`config.mk`:
```
export PLATFORM = ihp-sg13g2
export DESIGN_NAME = inert_spi_seq
export DESIGN_NICKNAME = d
export VERILOG_FILES = /design/src/rtl/inert_spi_seq.sv
export SDC_FILE = /design/constraint.sdc
export NUM_CORES = 1
export LEC_CHECK = 0
export ABC_CLOCK_PERIOD_IN_PS = 1700
export BUFFER_PORTS_ARGS = -buffer_cell sg13g2_buf_2
export CORE_ASPECT_RATIO = 2
export CORE_MARGIN = 20
export CORE_UTILIZATION = 40
export DETAILED_ROUTE_END_ITERATION = 6
export GPL_ROUTABILITY_DRIVEN = 0
export PLACE_DENSITY_LB_ADDON = 0.08
export SYNTH_ARGS = -nofsm -noshare
export SYNTH_HDL_FRONTEND = slang
export SYNTH_SLANG_ARGS = --single-unit
export TNS_END_PERCENT = 5
```
`constraint.sdc`:
```
create_clock -name clk -period 1.7 [get_ports clk]
set_input_delay 0.255 -clock clk [delete_from_list [all_inputs] [get_ports clk]]
set_output_delay 0.255 -clock clk [all_outputs]
set_load 0.005 [all_outputs]
```
`src/rtl/inert_spi_seq.sv`:
```
// Inertial-sensor SPI sequencer: power-up wait, three config writes, then INT-driven yaw read bursts.
// Optional macro PITCH_RD_EN extends each burst with PITCHL/PITCHH reads and adds the pitch_rt output.
module inert_spi_seq #(
   parameter int unsigned PWRUP_W = 16,
   parameter logic [15:0] CFG0    = 16'h0D02,
   parameter logic [15:0] CFG1    = 16'h1160,
   parameter logic [15:0] CFG2    = 16'h1440
) (
   input  logic        clk,
   input  logic        rst_n,
   input  logic        INT,
   input  logic        spi_done,
   input  logic [15:0] spi_rd_data,
   output logic        spi_wrt,
   output logic [15:0] spi_cmd,
   output logic [15:0] yaw_rt,
   output logic        vld,
   output logic        cfg_done
`ifdef PITCH_RD_EN
   ,
   output logic [15:0] pitch_rt
`endif
);

   localparam logic [2:0] S_PWRUP = 3'd0;
   localparam logic [2:0] S_CFG   = 3'd1;
   localparam logic [2:0] S_CFGW  = 3'd2;
   localparam logic [2:0] S_IDLE  = 3'd3;
   localparam logic [2:0] S_RD    = 3'd4;
   localparam logic [2:0] S_RDW   = 3'd5;

`ifdef PITCH_RD_EN
   localparam int N_RD = 4;
`else
   localparam int N_RD = 2;
`endif
   localparam logic [1:0] LAST_RD = 2'(N_RD - 1);

   logic [2:0]         r_state;
   logic [2:0]         w_state_next;
   logic [PWRUP_W-1:0] r_pwr_cnt;
   logic [1:0]         r_cfg_idx, w_cfg_idx_next;
   logic [1:0]         r_rd_idx, w_rd_idx_next;
   logic               r_int_meta, r_int_sync, r_int_prev, r_pending;
   logic               w_int_rise;
   logic               r_spi_wrt, w_load;
   logic [15:0]        r_spi_cmd, w_cmd_next;
   logic               r_cfg_done, w_cfg_fin;
   logic               w_burst_start, w_capture, w_burst_last;
   logic [15:0]        r_yaw;
   logic               r_vld;
   logic               w_rd_hi_unused;

   assign w_rd_hi_unused = ^spi_rd_data[15:8];

   function automatic logic [15:0] cfg_word(input logic [1:0] idx);
      case (idx)
         2'd0:    cfg_word = CFG0;
         2'd1:    cfg_word = CFG1;
         default: cfg_word = CFG2;
      endcase
   endfunction

   // Read commands: bit15 = read, register address in [14:8]
   function automatic logic [15:0] rd_word(input logic [1:0] idx);
      case (idx)
         2'd0:    rd_word = 16'hA600;
         2'd1:    rd_word = 16'hA700;
         2'd2:    rd_word = 16'hA200;
         default: rd_word = 16'hA300;
      endcase
   endfunction

   assign w_int_rise = r_int_sync & ~r_int_prev;

   always_ff @(posedge clk or negedge rst_n) begin
      if (!rst_n) begin
         r_int_meta <= 1'b0;
         r_int_sync <= 1'b0;
         r_int_prev <= 1'b0;
         r_pending  <= 1'b0;
      end else begin
         r_int_meta <= INT;
         r_int_sync <= r_int_meta;
         r_int_prev <= r_int_sync;
         // A rise coinciding with a burst start is kept for the following burst
         if (w_int_rise)
            r_pending <= 1'b1;
         else if (w_burst_start)
            r_pending <= 1'b0;
      end
   end

   // spi_wrt is high exactly while in CFG or RD, so done is never examined in the pulse cycle
   always_comb begin
      w_state_next   = r_state;
      w_cfg_idx_next = r_cfg_idx;
      w_rd_idx_next  = r_rd_idx;
      w_cmd_next     = r_spi_cmd;
      w_load         = 1'b0;
      w_cfg_fin      = 1'b0;
      w_burst_start  = 1'b0;
      w_capture      = 1'b0;
      w_burst_last   = 1'b0;
      case (r_state)
         S_PWRUP: begin
            if (&r_pwr_cnt) begin
               w_state_next   = S_CFG;
               w_cfg_idx_next = 2'd0;
               w_cmd_next     = cfg_word(2'd0);
               w_load         = 1'b1;
            end
         end
         S_CFG: w_state_next = S_CFGW;
         S_CFGW: begin
            if (spi_done) begin
               if (r_cfg_idx == 2'd2) begin
                  w_state_next = S_IDLE;
                  w_cfg_fin    = 1'b1;
               end else begin
                  w_cfg_idx_next = r_cfg_idx + 2'd1;
                  w_cmd_next     = cfg_word(r_cfg_idx + 2'd1);
                  w_state_next   = S_CFG;
                  w_load         = 1'b1;
               end
            end
         end
         S_IDLE: begin
            if (r_pending) begin
               w_state_next  = S_RD;
               w_rd_idx_next = 2'd0;
               w_cmd_next    = rd_word(2'd0);
               w_load        = 1'b1;
               w_burst_start = 1'b1;
            end
         end
         S_RD: w_state_next = S_RDW;
         S_RDW: begin
            if (spi_done) begin
               w_capture = 1'b1;
               if (r_rd_idx == LAST_RD) begin
                  w_state_next = S_IDLE;
                  w_burst_last = 1'b1;
               end else begin
                  w_rd_idx_next = r_rd_idx + 2'd1;
                  w_cmd_next    = rd_word(r_rd_idx + 2'd1);
                  w_state_next  = S_RD;
                  w_load        = 1'b1;
               end
            end
         end
         default: w_state_next = S_PWRUP;
      endcase
   end

   always_ff @(posedge clk or negedge rst_n) begin
      if (!rst_n) begin
         r_state    <= S_PWRUP;
         r_pwr_cnt  <= '0;
         r_cfg_idx  <= 2'd0;
         r_rd_idx   <= 2'd0;
         r_spi_wrt  <= 1'b0;
         r_spi_cmd  <= 16'h0000;
         r_cfg_done <= 1'b0;
      end else begin
         r_state   <= w_state_next;
         r_cfg_idx <= w_cfg_idx_next;
         r_rd_idx  <= w_rd_idx_next;
         r_spi_wrt <= w_load;
         r_spi_cmd <= w_cmd_next;
         if (r_state == S_PWRUP)
            r_pwr_cnt <= r_pwr_cnt + 1'b1;
         if (w_cfg_fin)
            r_cfg_done <= 1'b1;
      end
   end

   // Holding bytes for every read except the last; the last byte goes straight to the outputs
   genvar gi;
   generate
      for (gi = 0; gi < N_RD - 1; gi++) begin : g_hold
         logic [7:0] r_byte;
         always_ff @(posedge clk or negedge rst_n) begin
            if (!rst_n)
               r_byte <= 8'h00;
            else if (w_capture && (r_rd_idx == 2'(gi)))
               r_byte <= spi_rd_data[7:0];
         end
      end
   endgenerate

`ifdef PITCH_RD_EN
   logic [15:0] r_pitch;
`endif

   always_ff @(posedge clk or negedge rst_n) begin
      if (!rst_n) begin
         r_yaw   <= 16'h0000;
         r_vld   <= 1'b0;
`ifdef PITCH_RD_EN
         r_pitch <= 16'h0000;
`endif
      end else begin
         r_vld <= w_burst_last;
         if (w_burst_last) begin
`ifdef PITCH_RD_EN
            r_yaw   <= {g_hold[1].r_byte, g_hold[0].r_byte};
            r_pitch <= {spi_rd_data[7:0], g_hold[2].r_byte};
`else
            r_yaw   <= {spi_rd_data[7:0], g_hold[0].r_byte};
`endif
         end
      end
   end

   assign spi_wrt  = r_spi_wrt;
   assign spi_cmd  = r_spi_cmd;
   assign yaw_rt   = r_yaw;
   assign vld      = r_vld;
   assign cfg_done = r_cfg_done;
`ifdef PITCH_RD_EN
   assign pitch_rt = r_pitch;
`endif

endmodule

```
==> results of run 1 <==
-- kinds of logic after synthesis --
| kind of cell | after synthesis | synth area share [%] |
|---|---|---|
| XOR/XNOR | 17 | 5.04 |
| buffers and inverters | 29 | 5.15 |
| flip-flops | 60 | 60.0 |
| AND/OR/NAND/NOR | 68 | 13.1 |
| other | 1 | 0.148 |
| multiplexers | 28 | 10.4 |
| AO/OA/AOI/OAI | 31 | 6.18 |
-- worst paths after layout --
check | startpoint | end | slack, ps
max in group asynchronous | rst_n | r_pwr_cnt[2] | 1000
worst min register to register | r_int_meta | r_int_sync | 190
worst max register to register | r_pwr_cnt[0] | spi_cmd[8] | 370
worst max-delay path | r_pwr_cnt[0] | spi_cmd[8] | 370
min in group asynchronous | rst_n | r_state[1] | 210
worst min-delay path | INT | r_int_meta | 50
-- synthesized netlist by cell type --
| cell | number | area, um^2 |
|---|---|---|
| a21o_1 | 4 | 50.8 |
| a21oi_1 | 7 | 63.5 |
| a22oi_1 | 4 | 43.4 |
| and2_1 | 1 | 9.07 |
| and3_1 | 2 | 25.4 |
| buf_1 | 11 | 79.8 |
| buf_2 | 3 | 27.2 |
| buf_4 | 1 | 14.5 |
| buf_8 | 3 | 70.8 |
| dfrbpq_1 | 60 | 2940 |
| inv_1 | 11 | 59.9 |
| mux2_1 | 28 | 508 |
| nand2_1 | 17 | 123 |
| nand2b_1 | 3 | 27.2 |
| nand3_1 | 10 | 90.7 |
| nand4_1 | 4 | 43.5 |
| nor2_1 | 12 | 87.1 |
| nor2_2 | 1 | 10.9 |
| nor2b_1 | 3 | 27.2 |
| nor2b_2 | 1 | 12.7 |
| nor3_1 | 4 | 36.3 |
| nor3_2 | 1 | 16.3 |
| nor4_1 | 1 | 10.9 |
| nor4_2 | 3 | 65.3 |
| o21ai_1 | 16 | 145 |
| or2_1 | 2 | 18.1 |
| or3_1 | 2 | 25.4 |
| or4_1 | 1 | 14.5 |
| tielo | 1 | 7.26 |
| xnor2_1 | 12 | 174 |
| xor2_1 | 5 | 72.6 |
-- cell type report --
cell class	instances	area share, %
clock buffers	17	12.4
clock inverters	4	0.361
inverters	11	0.994
multi-input cells	144	28.2
flip-flops and latches	60	48.8
tie cells	6	0.723
repair buffers	60	8.46
-- where the power goes --
| part | switching, mW | internal [mW] |
|---|---|---|
| combinational | 0.0282 | 0.0113 |
| clock | 0.500 | 1.41 |
| sequential | 0.000472 | 1.90 |
| total | 0.528 | 3.32 |
-- placed cells by master (no fill, tap or decap), drive strengths merged --
cell	instances
and2	1
and3	2
a21o	4
o21ai	16
or2	2
nor2b	4
mux2	28
buf	77
nor3	5
nor2	13
inv	15
nand4	4
nand2	17
xor2	5
a22oi	4
a21oi	7
nor4	4
or4	1
or3	2
xnor2	12
nand2b	3
nand3	10
tielo	6
dfrbpq	60
-- sequential cells by signal, summed over array words and instances, names as in the netlist, 2 cells and up --
register / cells
r_state: 3
yaw_rt: 16
g_hold.r_byte: 8
r_cfg_idx: 2
r_pwr_cnt: 16
spi_cmd: 6
r_rd_idx: 2
-- worst register-to-register path: cells and delay by family, from the launching register on --
family             cells  stage delay (ps)
DFF                    1              210
and+or+nand+nor        3              700
muxes                  1              160
AOI/OAI and AO/OA      1              140
-- metal layers --
layer	vias up	wire length (um)
Metal5	-	0
Metal4	0	248
Metal3	36	2990
Metal2	796	4810
Metal1	974	-
-- stage by stage --
stage | hold slack [ps] | total power [mW]
final | 49.0 | 3.85
after global routing | 28.9 | 3.94
after CTS | 32.0 | 3.87
after detailed placement | 184 | 1.95
after global placement | 185 | 1.95
after floorplan | 184 | 1.92
==> results.sh, run 1 <==
export IMPL_worst_r2r_cell_count=5
export IMPL_use_metal2_pct=14.7
export IMPL_yosys_warnings=1
export IMPL_cts_hold_buf=0
export IMPL_max_cap_viol_count=0
export IMPL_track_usage_pct=5.19
export IMPL_gr_total_overflow=0
export IMPL_violations="fanout limit"
export IMPL_cp_end_kind="flop"
export IMPL_cts_max_level=4
export IMPL_port_buffers=40
export IMPL_tap_cells=0
export IMPL_crit_family="simple AND/OR/NAND/NOR gates"
export IMPL_clockBufferDepth=2
export IMPL_required_ps=1870
export IMPL_grt_max_degree=17
export IMPL_clock_sinks=60
export IMPL_io_pins=55
export IMPL_final_min_clock_period_ps=1330
export IMPL_area_delta_synth_final_pct=23.0
export IMPL_nFillCells=660
export IMPL_cts_tree="done"
export IMPL_crit_cells=5
export IMPL_drv_fanout=1
export IMPL_dp_hpwl_mm=6.29
export IMPL_grt_use_metal4_pct=0.162
export IMPL_hold_path_class="in2reg"
export IMPL_vias=1806
export IMPL_cts_buffers=17
export IMPL_grt_first_pass_wirelength_mm=12.8
export IMPL_drt_initial_drc_count=66
export IMPL_crit_path_max_incr_delay_ps=260
export IMPL_clock_fmax_ghz=0.752
export IMPL_crit_chain="nand3_1 -> nor4_2 -> a21oi_1 -> or3_1 -> mux2_1"
export IMPL_stdcell_area_um2=6030
export IMPL_postLayoutSetupSlackWorst_ps=369
export IMPL_ir_drop_mv=6.93
export IMPL_grt_pass1_vias=1880
export IMPL_antenna_found_initial=0
export IMPL_finalHoldViolCount=0
export IMPL_pre_cts_ws_ps=372
export IMPL_diodes=0
export IMPL_die_area_um2=23200
export IMPL_grtUsagemetal3_pct=6.87
export IMPL_power_density_nw_per_um2=638
export IMPL_placement_rows=40
export IMPL_whs_path_depth=1
export IMPL_crit_slowest_cell="or3_1"
export IMPL_slew_violations=0
export IMPL_initial_core_util_pct=41.7
export IMPL_cts_clk_slew_worst_paths_ps=30
export IMPL_stdcell_count=302
export IMPL_drc_errors=0
export IMPL_leakage_nw=399
export IMPL_numPlacedInstances=281
export IMPL_setup_violations=0
export IMPL_clock_root_buffer="buf_8"
export IMPL_setup_tns_ps=0
export IMPL_fin_crit_sh_pct=78.3
export IMPL_drive_gt1_share_pct=21.2
export IMPL_core_area_um2=11800
export IMPL_crit_type="reg2reg"
export IMPL_viasPerCell=5.98
export IMPL_synth_seq_cells=60
export IMPL_dieHeight_um=197
export IMPL_syn_avg_cell_area_um2=20.9
export IMPL_post_cts_setup_buffers=0
export IMPL_synth_cell_types=31
export IMPL_cp_max_fo=6
export IMPL_multi_input_comb_area_um2=1700
export IMPL_crit_arrival_ps=1500
export IMPL_nets=320
export IMPL_routed_wirelength_mm=8.05
export IMPL_placed_area_um2=5250
export IMPL_tightest_slew_ps=329
export IMPL_insertion_delay_ps=290
export IMPL_synth_cells=234
export IMPL_synth_area_um2=4900
export IMPL_die_x_um=118
export IMPL_grt_busiest_layer="Metal2"
export IMPL_cp_buffers_inverters=0
export IMPL_seq_area_um2=2940
export IMPL_skew_ps=10.3
export IMPL_postRouteAntennaNets=0
export IMPL_firstDrtPassIters=4
export IMPL_cp_start_kind="flop"
export IMPL_slew_headroom_pct=86.9
export IMPL_routedWlPerCell_um=26.7
export IMPL_ys_seq_area_share_pct=60.0
export IMPL_finalCoreUtilization_pct=51.2
export IMPL_rsz0062_at_grt="false"
export IMPL_status="finished, violations left"
export IMPL_cts_resized=0
Note: power is estimated with default switching activity, not from simulation.
==> inputs of run 2 (changes only) <==
--- a/config.mk
+++ b/config.mk
@@ -5,7 +5,7 @@
 export SDC_FILE = /design/constraint.sdc
 export NUM_CORES = 1
 export LEC_CHECK = 0
-export ABC_CLOCK_PERIOD_IN_PS = 1700
+export ABC_CLOCK_PERIOD_IN_PS = 1180
 export BUFFER_PORTS_ARGS = -buffer_cell sg13g2_buf_2
 export CORE_ASPECT_RATIO = 2
 export CORE_MARGIN = 20
==> constraint.sdc (replaced) <==
create_clock -name clk -period 1.18 [get_ports clk]
set_input_delay 0.177 -clock clk [delete_from_list [all_inputs] [get_ports clk]]
set_output_delay 0.177 -clock clk [all_outputs]
set_load 0.005 [all_outputs]
==> results.sh, run 2 (synthesized netlist as in run 1, its figures left out) <==
export IMPL_violations="fanout limit"
export IMPL_dp_hpwl_mm=6.80
export IMPL_grt_pass1_vias=1999
export IMPL_final_common_cell="dfrbpq_1"
export IMPL_die_area_um2=23200
export IMPL_io_pins=55
export IMPL_clockBufferDepth=2
export IMPL_hold_path_class="in2reg"
export IMPL_clock_sinks=60
export IMPL_leakage_nw=370
export IMPL_ir_drop_mv=8.79
export IMPL_crit_chain="nor2b_2 -> nand3_1 -> nor2_2 -> buf_8 -> mux2_1"
export IMPL_crit_path_max_incr_delay_ps=210
export IMPL_cts_max_level=4
export IMPL_track_usage_pct=5.48
export IMPL_regToRegStartpoint="r_state[2]"
export IMPL_postRouteAntennaNets=0
export IMPL_numPlacedInstances=322
export IMPL_cp_max_fo=8
export IMPL_hold_start="spi_rd_data[5]"
export IMPL_cts_tree="done"
export IMPL_finalCoreUtilization_pct=55.7
export IMPL_r2r_slack_ps=40
export IMPL_whs_path_depth=2
export IMPL_setup_tns_ps=0
export IMPL_rsz0062_at_grt="true"
export IMPL_nets=369
export IMPL_cp_start_kind="flop"
export IMPL_tightest_slew_ps=223
export IMPL_status="finished, violations left"
export IMPL_clock_fmax_ghz=0.875
export IMPL_firstDrtPassIters=4
export IMPL_r2r_end="yaw_rt[1]"
export IMPL_dieHeight_um=197
export IMPL_viasPerCell=5.47
export IMPL_crit_arrival_ps=1320
export IMPL_crit_type="reg2reg"
export IMPL_routed_wirelength_mm=8.55
export IMPL_antenna_found_initial=0
export IMPL_clock_root_buffer="buf_8"
export IMPL_layout_common_cells="dfrbpq_1 (57), buf_2 (51), buf_1 (50)"
export IMPL_cts_clk_slew_worst_paths_ps=30
export IMPL_drt_initial_drc_count=124
export IMPL_tap_cells=0
export IMPL_max_cap_viol_count=0
export IMPL_area_delta_synth_final_pct=33.7
export IMPL_stdcell_area_um2=6550
export IMPL_routedWlPerCell_um=24.4
export IMPL_grt_first_pass_wirelength_mm=13.3
export IMPL_drv_fanout=1
export IMPL_slew_violations=0
export IMPL_required_ps=1360
export IMPL_initial_core_util_pct=41.7
export IMPL_fin_crit_sh_pct=96.9
export IMPL_power_density_nw_per_um2=848
export IMPL_vias=1920
export IMPL_insertion_delay_ps=300
export IMPL_drc_errors=0
export IMPL_finalHoldViolCount=0
export IMPL_placement_rows=40
export IMPL_total_power_mw=5.55
export IMPL_gr_total_overflow=0
export IMPL_stdcell_count=351
export IMPL_slew_headroom_pct=91.1
export IMPL_setup_violations=0
export IMPL_cts_buffers=17
export IMPL_die_x_um=118
export IMPL_placed_area_um2=5620
export IMPL_crit_slowest_cell="dfrbpq_2"
export IMPL_diodes=0
export IMPL_cp_end_kind="flop"
export IMPL_core_area_um2=11800
export IMPL_nFillCells=660
export IMPL_worst_r2r_cell_count=5
export IMPL_port_buffers=40
export IMPL_holdPathEnd="g_hold[0].r_byte[5]"
export IMPL_final_min_clock_period_ps=1140
export IMPL_drive_gt1_share_pct=25.9
export IMPL_grt_max_degree=17
export IMPL_skew_ps=14.1
run 2: cell types whose count changed in the layout (fill, tap and decap cells not counted), sizes merged:
cell,before,now
buf,77,125
dlygate4sd3,0,1
run 2: worst max path at each step:
| stage | from | endpoint | cells past startpoint | slack (ps) |
|---|---|---|---|---|
| floorplan | r_state[2] | yaw_rt[3] | 6 | 2 |
| global placement | r_state[2] | yaw_rt[1] | 5 | -8 |
| detailed placement | r_state[2] | yaw_rt[10] | 5 | 10 |
| CTS | r_state[2] | yaw_rt[2] | 5 | 2 |
| global route | r_pwr_cnt[2] | spi_cmd[10] | 5 | -90 |
| finish | r_state[2] | yaw_rt[1] | 5 | 40 |
run 2: what timing repair did:
action,in CTS,in global routing
endpoints found under the hold margin,1,0
setup buffers,0,7
resized for setup,0,20
setup endpoints to repair,2,44
pin swaps,1,10
hold buffers,1,0
run 2: cell type report:
cell class	count	area, um^2	area share [%]
flip-flops and latches	60	2940	45.0
multi-input cells	144	1730	26.5
repair buffers	109	998	15.2
clock buffers	17	749	11.4
inverters	11	59.9	0.914
tie cells	6	43.5	0.665
clock inverters	4	21.8	0.332
run 2: routing by layer:
metal / wire (um) / global-route usage, %
Metal5: 0 / 0
Metal4: 237 / 0
Metal3: 2970 / 6.78
Metal2: 5350 / 16.3
run 2: power by group:
part | total (mW) | internal (mW) | switching, mW
Clock | 2.76 | 2.03 | 0.726
Combinational | 0.0625 | 0.0214 | 0.0410
Sequential | 2.73 | 2.73 | 0.000709
Total | 5.55 | 4.79 | 0.768
run 2: worst max-delay path: cells and delay by family (launching register included):
kind                   cells  cell delay, ps
flip-flops                 1             210
buffers and inverters      1             140
multiplexers               1             160
AND/OR/NAND/NOR            3             510
run 2: per-stage QoR:
step	hold WS (ps)	worst slack, ps
after detailed placement	184	14.6
after global placement	185	-8.00
final	78.6	37.1
after CTS	59.5	1.72
after global routing	20.4	-85.6
after floorplan	184	2.26
==> inputs of run 3 (changes only) <==
--- a/config.mk
+++ b/config.mk
@@ -5,8 +5,9 @@
 export SDC_FILE = /design/constraint.sdc
 export NUM_CORES = 1
 export LEC_CHECK = 0
-export ABC_CLOCK_PERIOD_IN_PS = 1180
+export ABC_CLOCK_PERIOD_IN_PS = 1100
 export BUFFER_PORTS_ARGS = -buffer_cell sg13g2_buf_2
+export CAP_MARGIN = 10
 export CORE_ASPECT_RATIO = 2
 export CORE_MARGIN = 20
 export CORE_UTILIZATION = 40
==> constraint.sdc (replaced) <==
create_clock -name clk -period 1.1 [get_ports clk]
set_input_delay 0.165 -clock clk [delete_from_list [all_inputs] [get_ports clk]]
set_output_delay 0.165 -clock clk [all_outputs]
set_load 0.005 [all_outputs]
==> results.sh, run 3 (synthesized netlist as in run 1, its figures left out) <==
export IMPL_status="finished, violations left"
export IMPL_violations="fanout limit, setup timing"
export IMPL_drt_initial_drc_count=42
export IMPL_whs_ps=74.0
export IMPL_core_area_um2=11800
export IMPL_final_common_cell="dfrbpq_1"
export IMPL_setup_violations=4
export IMPL_drive_gt1_share_pct=24.6
export IMPL_io_pins=55
export IMPL_gr_total_overflow=0
export IMPL_clock_fmax_ghz=0.904
export IMPL_clockBufferDepth=2
export IMPL_worst_r2r_cell_count=6
export IMPL_dp_hpwl_mm=6.46
export IMPL_tightest_slew_ps=218
export IMPL_final_min_clock_period_ps=1110
export IMPL_cp_max_fo=6
export IMPL_cp_start_kind="flop"
export IMPL_max_cap_viol_count=0
export IMPL_firstDrtPassIters=4
export IMPL_pre_cts_ws_ps=-54.2
export IMPL_viasPerCell=5.45
export IMPL_slew_violations=0
export IMPL_required_ps=1270
export IMPL_crit_slowest_cell="or3_2"
export IMPL_layout_common_cells="dfrbpq_1 (58), buf_1 (53), buf_2 (48)"
export IMPL_crit_path_max_incr_delay_ps=230
export IMPL_hold_path_class="in2reg"
export IMPL_finalHoldViolCount=0
export IMPL_initial_core_util_pct=41.7
export IMPL_postLayoutSetupSlackWorst_ps=-5.78
export IMPL_port_buffers=40
export IMPL_dieHeight_um=197
export IMPL_wl_metal2_mm=5.12
export IMPL_diodes=0
export IMPL_crit_family="simple AND/OR/NAND/NOR gates"
export IMPL_antenna_found_initial=0
export IMPL_grt_pass1_vias=2060
export IMPL_crit_arrival_ps=1280
export IMPL_ir_drop_mv=19.5
export IMPL_placed_area_um2=5690
export IMPL_seq_area_um2=2940
export IMPL_leakage_nw=373
export IMPL_route_metal3_wl_mm=3.08
export IMPL_fin_crit_sh_pct=101
export IMPL_drc_errors=0
export IMPL_postRouteAntennaNets=0
export IMPL_nFillCells=644
export IMPL_cts_tree="done"
export IMPL_grt_max_degree=17
export IMPL_cts_buffers=17
export IMPL_area_delta_synth_final_pct=33.2
export IMPL_grt_first_pass_wirelength_mm=13.2
export IMPL_multi_input_comb_area_um2=1730
export IMPL_tap_cells=0
export IMPL_die_x_um=118
export IMPL_clock_root_buffer="buf_8"
export IMPL_die_area_um2=23200
export IMPL_routed_wirelength_mm=8.26
export IMPL_slew_headroom_pct=91.3
export IMPL_cts_max_level=4
export IMPL_rsz0062_at_grt="true"
export IMPL_vias=1909
export IMPL_crit_type="reg2reg"
export IMPL_nets=368
export IMPL_power_density_nw_per_um2=913
export IMPL_skew_ps=10.5
export IMPL_crit_cells=6
export IMPL_total_power_mw=5.96
export IMPL_routedWlPerCell_um=23.6
export IMPL_clock_sinks=60
export IMPL_placement_rows=40
export IMPL_cp_end_kind="flop"
export IMPL_drv_fanout=1
export IMPL_insertion_delay_ps=290
export IMPL_crit_chain="buf_2 -> inv_1 -> or4_1 -> and3_1 -> or3_2 -> mux2_1"
export IMPL_whs_path_depth=2
export IMPL_wl_metal4_um=69
export IMPL_cp_buffers_inverters=2
export IMPL_stdcell_area_um2=6530
export IMPL_track_usage_pct=5.37
export IMPL_cts_clk_slew_worst_paths_ps=30
-- run 3: worst paths after layout --
check / from / slack (ps) / end
max reg2reg: r_state[0] / -6 / spi_cmd[8]
max: r_state[0] / -6 / spi_cmd[8]
min: spi_rd_data[5] / 70 / g_hold[0].r_byte[5]
min in group asynchronous: rst_n / 160 / cfg_done
max in group asynchronous: rst_n / 630 / r_rd_idx[1]
min reg2reg: r_int_meta / 190 / r_int_sync
-- run 3: final cells by class --
class | instances | area share, %
Tie cell | 6 | 0.667
Timing Repair Buffer | 108 | 15.0
Clock buffer | 17 | 11.5
Sequential cell | 60 | 45.1
Multi-Input combinational cell | 144 | 26.5
Inverter | 11 | 0.917
Clock inverter | 4 | 0.334
-- run 3: report_power, final --
group / switching [mW] / internal (mW)
Sequential: 0.000823 / 2.93
Combinational: 0.0443 / 0.0259
Clock: 0.780 / 2.18
Total: 0.825 / 5.14
-- run 3: timing repair --
item,4_1_cts,5_1_grt
gates resized for setup,5,5
pin swaps,4,11
setup endpoints to repair,12,34
setup buffers,0,2
endpoints found under the hold margin,1,0
hold buffers,1,0
-- run 3: layer usage --
| metal | global-route usage, % | vias up | share of wire (%) |
|---|---|---|---|
| Metal1 | - | 1075 | - |
| Metal2 | 15.1 | 820 | 62 |
| Metal3 | 7.33 | 14 | 37 |
| Metal4 | 0 | 0 | 0.84 |
| Metal5 | 0 | - | 0 |
-- run 3: metrics by stage --
stage | TNS (ps) | cells | utilization [%]
3_5_place_dp | -351 | 326 | 48.4
4_1_cts | -0.927 | 348 | 55.3
5_1_grt | -1240 | 350 | 55.5
6_report | -18.6 | 350 | 55.5
3_3_place_gp | -212 | 326 | 48.4
2_1_floorplan | -1240 | 239 | -
